===== config.mk =====
export PLATFORM = asap7
export DESIGN_NAME = l2_rr_arbiter
export DESIGN_NICKNAME = d
export VERILOG_FILES = /design/src/rtl/l2_rr_arbiter.sv
export SDC_FILE = /design/constraint.sdc
export NUM_CORES = 1
export LEC_CHECK = 0
export ABC_AREA = 0
export BUFFER_PORTS_ARGS = -buffer_cell BUFx2_ASAP7_75t_R
export CORE_AREA = 1 1 27.2 27.4
export CORNER = TC
export CTS_BUF_LIST = BUFx4_ASAP7_75t_R BUFx8_ASAP7_75t_R
export DETAILED_ROUTE_END_ITERATION = 8
export DIE_AREA = 0 0 28.2 28.4
export PLACE_DENSITY = 0.48
export RECOVER_POWER = 100
export SLEW_MARGIN = 5
export SYNTH_ARGS = -nofsm -noshare
export SYNTH_HDL_FRONTEND = slang
export SYNTH_SLANG_ARGS = --single-unit

===== constraint.sdc =====
# times in ps, capacitances in fF
create_clock -name clk -period 300 [get_ports clk]
set_input_delay 60 -clock clk [delete_from_list [all_inputs] [get_ports clk]]
set_output_delay 60 -clock clk [all_outputs]
set_load 2 [all_outputs]

===== src/rtl/l2_rr_arbiter.sv =====
// Round-robin arbiter sharing one L2 port between I-cache and D-cache.
// The winning command is latched at grant; a sticky watchdog flags stalled L2 transactions.
module l2_rr_arbiter #(
  parameter int unsigned TIMEOUT_CYCLES = 255
) (
  input  logic         clk,
  input  logic         rst,
  input  logic [15:0]  icache_address,
  input  logic         icache_read,
  input  logic         icache_write,
  input  logic [127:0] icache_wdata,
  output logic [127:0] icache_rdata,
  output logic         icache_mem_resp,
  input  logic [15:0]  dcache_address,
  input  logic         dcache_read,
  input  logic         dcache_write,
  input  logic [127:0] dcache_wdata,
  output logic [127:0] dcache_rdata,
  output logic         dcache_mem_resp,
  input  logic [127:0] l2_rdata,
  input  logic         l2_mem_resp,
  output logic [15:0]  l2_address,
  output logic [127:0] l2_wdata,
  output logic         l2_read,
  output logic         l2_write,
  output logic         last_grant,
  output logic         timeout_err
);

  // state   | meaning
  // IDLE    | no transaction, arbitrate pending requests
  // GRANT_I | I-cache transaction in flight on L2
  // GRANT_D | D-cache transaction in flight on L2
  // RELEASE | one dead cycle so the requester can drop its request
  typedef enum logic [1:0] {IDLE, GRANT_I, GRANT_D, RELEASE} state_t;

  state_t       state_q;
  logic         last_q;
  logic [7:0]   cnt_q;
  logic [7:0]   cnt_d;
  logic         err_q;
  logic [15:0]  addr_q;
  logic [127:0] wdata_q;
  logic         rd_q;
  logic         wr_q;
  logic         req_i;
  logic         req_d;
  logic         pick_i;

  assign req_i  = icache_read | icache_write;
  assign req_d  = dcache_read | dcache_write;
  // On a tie the requester that was not granted last wins.
  assign pick_i = req_i & (~req_d | last_q);

  always_comb begin
    cnt_d = cnt_q;
    if (cnt_q != 8'hFF) cnt_d = cnt_q + 8'd1;
  end

  always_ff @(posedge clk) begin
    if (rst) begin
      state_q <= IDLE;
      last_q  <= 1'b1;
      cnt_q   <= 8'd0;
      err_q   <= 1'b0;
      addr_q  <= 16'd0;
      wdata_q <= 128'd0;
      rd_q    <= 1'b0;
      wr_q    <= 1'b0;
    end else begin
      case (state_q)
        IDLE: begin
          if (pick_i) begin
            addr_q  <= icache_address;
            wdata_q <= icache_wdata;
            rd_q    <= icache_read & ~icache_write;
            wr_q    <= icache_write;
            last_q  <= 1'b0;
            cnt_q   <= 8'd0;
            state_q <= GRANT_I;
          end else if (req_d) begin
            addr_q  <= dcache_address;
            wdata_q <= dcache_wdata;
            rd_q    <= dcache_read & ~dcache_write;
            wr_q    <= dcache_write;
            last_q  <= 1'b1;
            cnt_q   <= 8'd0;
            state_q <= GRANT_D;
          end
        end
        GRANT_I, GRANT_D: begin
          if (l2_mem_resp) begin
            rd_q    <= 1'b0;
            wr_q    <= 1'b0;
            state_q <= RELEASE;
          end else begin
            cnt_q <= cnt_d;
            if (cnt_d == 8'(TIMEOUT_CYCLES)) err_q <= 1'b1;
          end
        end
        RELEASE: state_q <= IDLE;
        default: state_q <= IDLE;
      endcase
    end
  end

  assign l2_address      = addr_q;
  assign l2_wdata        = wdata_q;
  assign l2_read         = rd_q;
  assign l2_write        = wr_q;
  assign last_grant      = last_q;
  assign timeout_err     = err_q;
  assign icache_mem_resp = (state_q == GRANT_I) & l2_mem_resp;
  assign dcache_mem_resp = (state_q == GRANT_D) & l2_mem_resp;
  assign icache_rdata    = (state_q == GRANT_I) ? l2_rdata : 128'd0;
  assign dcache_rdata    = (state_q == GRANT_D) ? l2_rdata : 128'd0;

endmodule


Word-level counts from Yosys, hierarchy flattened. Cells that the tools add are included. Widths: inputs -> output; s select.

Reductions and logical operators: 9. Equality and inequality tests: 8. Bitwise logic cells: 12. Multiplexer cells: 24. $add $sub $neg: 1.

Operators by type and width (count): $mux 128 (4); $mux 16 (2); $mux 8 (4); $pmux 8 s2 (1); $reduce_and 3->1 (3); $add 8x1->8 const B (1); $eq 8x8->1 const B (1); $ne 8x8->1 const B (1); $mux 1 (7); $mux 2 (3); $pmux 2 s3 (1); $and 1x1->1 (5); $eq 2x2->1 const B (2); $ne 2x2->1 const B (2); $not 1->1 (4); $pmux 1 s2 (2); $reduce_and 2->1 (2); $reduce_bool 2->1 (2); $ne 3x3->1 const B (1); $or 1x1->1 (3); $eq 2x1->1 const B (1); $logic_not 2->1 (1); $reduce_or 2->1 (1).

Register bits after elaboration: 158. Input bits: 423. Word-level logic and storage cells: 62. Output and inout bits: 406.

Longest topological paths before layout.
Word-level depth: 6. Depth in mapped cells: 7. Depth with buffers taken out: 4.

Worst setup path after synthesis. Ideal clock, no wire load.

Path type: register to output. From: register state_q[0]. To: output port icache_rdata[100]. Setup slack: 48.9 ps. Stages on the path, launching flop included: 6. Buffers on the path: 3. Arrival time: 191.1 ps. Cells stage by stage: DFFHQNx1 BUFx3 INVx1 BUFx2 BUFx2 AND3x1.

Word-level cells in the longest chain between the ends: 2.

Ends and longest elaborated chain: start: declaration (RTL line 37) `state_t state_q;`; start signal: assignment (RTL line 62) `state_q <= IDLE;`; start signal: assignment (RTL line 80) `state_q <= GRANT_I;`; start signal: assignment (RTL line 88) `state_q <= GRANT_D;`; $eq 2x1->1 (RTL line 115) `assign icache_rdata = (state_q == GRANT_I) ? l2_rdata : 128'd0;`; $mux 128 (RTL line 115); end: declaration (RTL line 12) `output logic [127:0] icache_rdata,`.

No other way between the ends.

Final worst setup path.
From: register state_q[1]. To: output port dcache_rdata[44].

Word-level cells in the longest chain between the ends: 2.

Ends and longest elaborated chain: $eq 2x2->1 (RTL line 116) `assign dcache_rdata = (state_q == GRANT_D) ? l2_rdata : 128'd0;`; $mux 128 (RTL line 116); end: declaration (RTL line 18) `output logic [127:0] dcache_rdata,`.

No other way between the ends.

==> results.toml <==
[worst_setup_path]
r2r_slack_ps = -25
critPathArrivalTime_ps = 275
worstSetupPathType = "flip-flop to primary output"
crit_path_end_kind = "primary output"
crit_required_ps = 240
cp_max_fo = 7
start_kind = "flip-flop"

[power_and_ir_drop]
p_leak_nw = 227
powerDensity_nw_per_um2 = 14600
vdd_ir_drop_max_uv = 3590
power_mw = 3.32

[cells_and_area]
final_nets = 2568
fillers = 3366
final_cell_mix = "BUFx2, AND3x1, OA21x2"
syn_to_final_growth_pct = 51.6
n_antenna_cell = 0
layout-drive-gt1-share_pct = 58.7
mostFrequentLayoutCell = "BUFx2"

[clocking]
cts_tree = "done"
cts_made_buffers = 17
cts_max_level = 4
cts_hold_buf = 0
cts_sinks = 158
clock-root-buffer = "BUFx8"
clockBufferDepth = 2
worstSkewPairLatency_ps = 68
clk_pin_slew_ps = 18

[floorplan]
core_area_um2 = 685
fp.dieW_um = 28.2
fp-row-count = 97
pin_count = 829
dieArea_um2 = 801
start_util_pct = 21.9
die_height_um = 28.4

[sta]
tightest_slew_ps = 139
post-route-period-util_pct = 112
rsz0062_at_grt = "yes"
fin_worst_skew_ps = 4.51
hold_viol_final = 0
fin_ws_ps = -35.4
slew_headroom_pct = 56.5
period_minus_slack_ps = 335
final_max_slew_viol_count = 0
max_clock_freq_ghz = 2.98
finalSetupViolCount = 409

[placement]
place_hpwl_mm = 5.65
pre_cts_slack_ps = 22.1
portBuffers = 828
gp_congestion = 0.626

[global_routing]
grt_first_pass_wirelength_mm = 10.0
grt_pass1_vias = 15400
grt-ovfl-total = 0
grt_usage_pct = 10.4
grt_max_degree = 84

[drt]
ant_nets = 0
totalWireLength_mm = 7.30
vias = 16800
drc_errors = 0
first_pass_iters = 5
via_per_inst = 6.98
wl_per_cell_um = 3.04
drt-initial-drc-count = 310

[run_status]
outcome = "finished, violations left"
violations = "setup timing"

[synthesis]
yosys_warnings = 1
seq_area_frac_synth_pct = 30.7
ys_ff_latch = 158
syn-num-nets = 1796
syn_avg_cell_area_um2 = 0.109
async_flop_share_pct = 0
ys_types = 30
synth_area_um2 = 150
syn_inst = 1373
ys.flop_type = "DFFHQNx1"

[worst_hold_path]
worstHoldPathType = "input port to flip-flop"

[job]
max-cap-violations = 0
## where the power goes
group	leakage [nW]	internal [mW]	total (mW)	switching [mW]
Sequential	36.0	0.872	0.918	0.0457
Clock	5.97	0.244	0.502	0.258
Combinational	185	0.959	1.90	0.943
## per-layer routing
layer,up-vias,track usage (%),wire (um)
M1,6256,-,-
M2,8562,20.6,2490
M3,1484,18.0,2970
M4,458,7.79,1160
M5,2,5.27,675
M6,0,0,3
M7,-,0,0
## sequential cells by signal (all words and copies together) (netlist names)
| register | count |
|---|---|
| l2_write | 1 |
| l2_read | 1 |
| l2_address | 16 |
| last_grant | 1 |
| state_q | 2 |
| cnt_q | 8 |
| timeout_err | 1 |
| l2_wdata | 128 |
## cell usage after synthesis, types with 5 or more instances
master | n | area, um^2
INVx1 | 156 | 6.82
DFFHQNx1 | 158 | 46.1
OR3x1 | 5 | 0.437
AND2x2 | 7 | 0.612
BUFx2 | 142 | 10.4
AO21x1 | 148 | 12.9
OR4x1 | 6 | 0.612
OA21x2 | 292 | 29.8
OAI21x1 | 6 | 0.700
AND3x1 | 406 | 35.5
BUFx6f | 9 | 1.31
## final timing paths
| check | start | endpoint | depth (start not counted) |
|---|---|---|---|
| setup / recovery | state_q[1]$_SDFFE_PP0P_ | dcache_rdata[44] | 5 |
| hold / removal | rst | timeout_err$_SDFFE_PP0P_ | 2 |
| setup reg to reg | state_q[1]$_SDFFE_PP0P_ | cnt_q[6]$_SDFFE_PP0P_ | 7 |
| hold reg to reg | timeout_err$_SDFFE_PP0P_ | timeout_err$_SDFFE_PP0P_ | 1 |
## critical path, cell delays in order (launching register included)
cell      delay [ps]
DFFHQNx3          85
BUFx6f            31
INVx8             12
BUFx12f           20
AND3x1            27
BUFx3             23
## what timing repair did
action                     in CTS  in global routing
setup buffers                   7                  3
setup endpoints to repair     258                412
pin swaps                      22                 27
cloned                         18                  5
gates resized for setup       140                 39
hold endpoints to repair        0                  0
## metrics by stage
step	setup TNS, ps	util, %	hold WS [ps]	instances	area [um^2]
after floorplan	0	-	50.6	1373	150
after global placement	0	31.0	52.9	2338	212
after detailed placement	0	31.0	54.8	2338	212
after CTS	-10499	32.9	16.0	2395	225
after global routing	-14451	33.2	13.7	2401	227
final	-9755	33.2	20.3	2401	227
## cells by family after synthesis
| logic type | synth area share (%) |
|---|---|
| compound gates | 30.2 |
| xor+xnor | 0.331 |
| buf+inv | 12.8 |
| flops | 30.7 |
| simple gates | 25.9 |
## cell type report
cell class                 count  area (um^2)  share of cell area (%)
inverter                     156         7.03                    3.09
timing repair inverter         1        0.102                  0.0449
clock buffer                  20         3.50                    1.54
sequential                   158         46.1                    20.3
tap                          243         7.09                    3.12
multi-input combinational    902         85.4                    37.6
clock inverter                12         1.25                   0.552
timing repair buffer         909         76.7                    33.8
No activity file was read; power rests on OpenSTA's default activity.
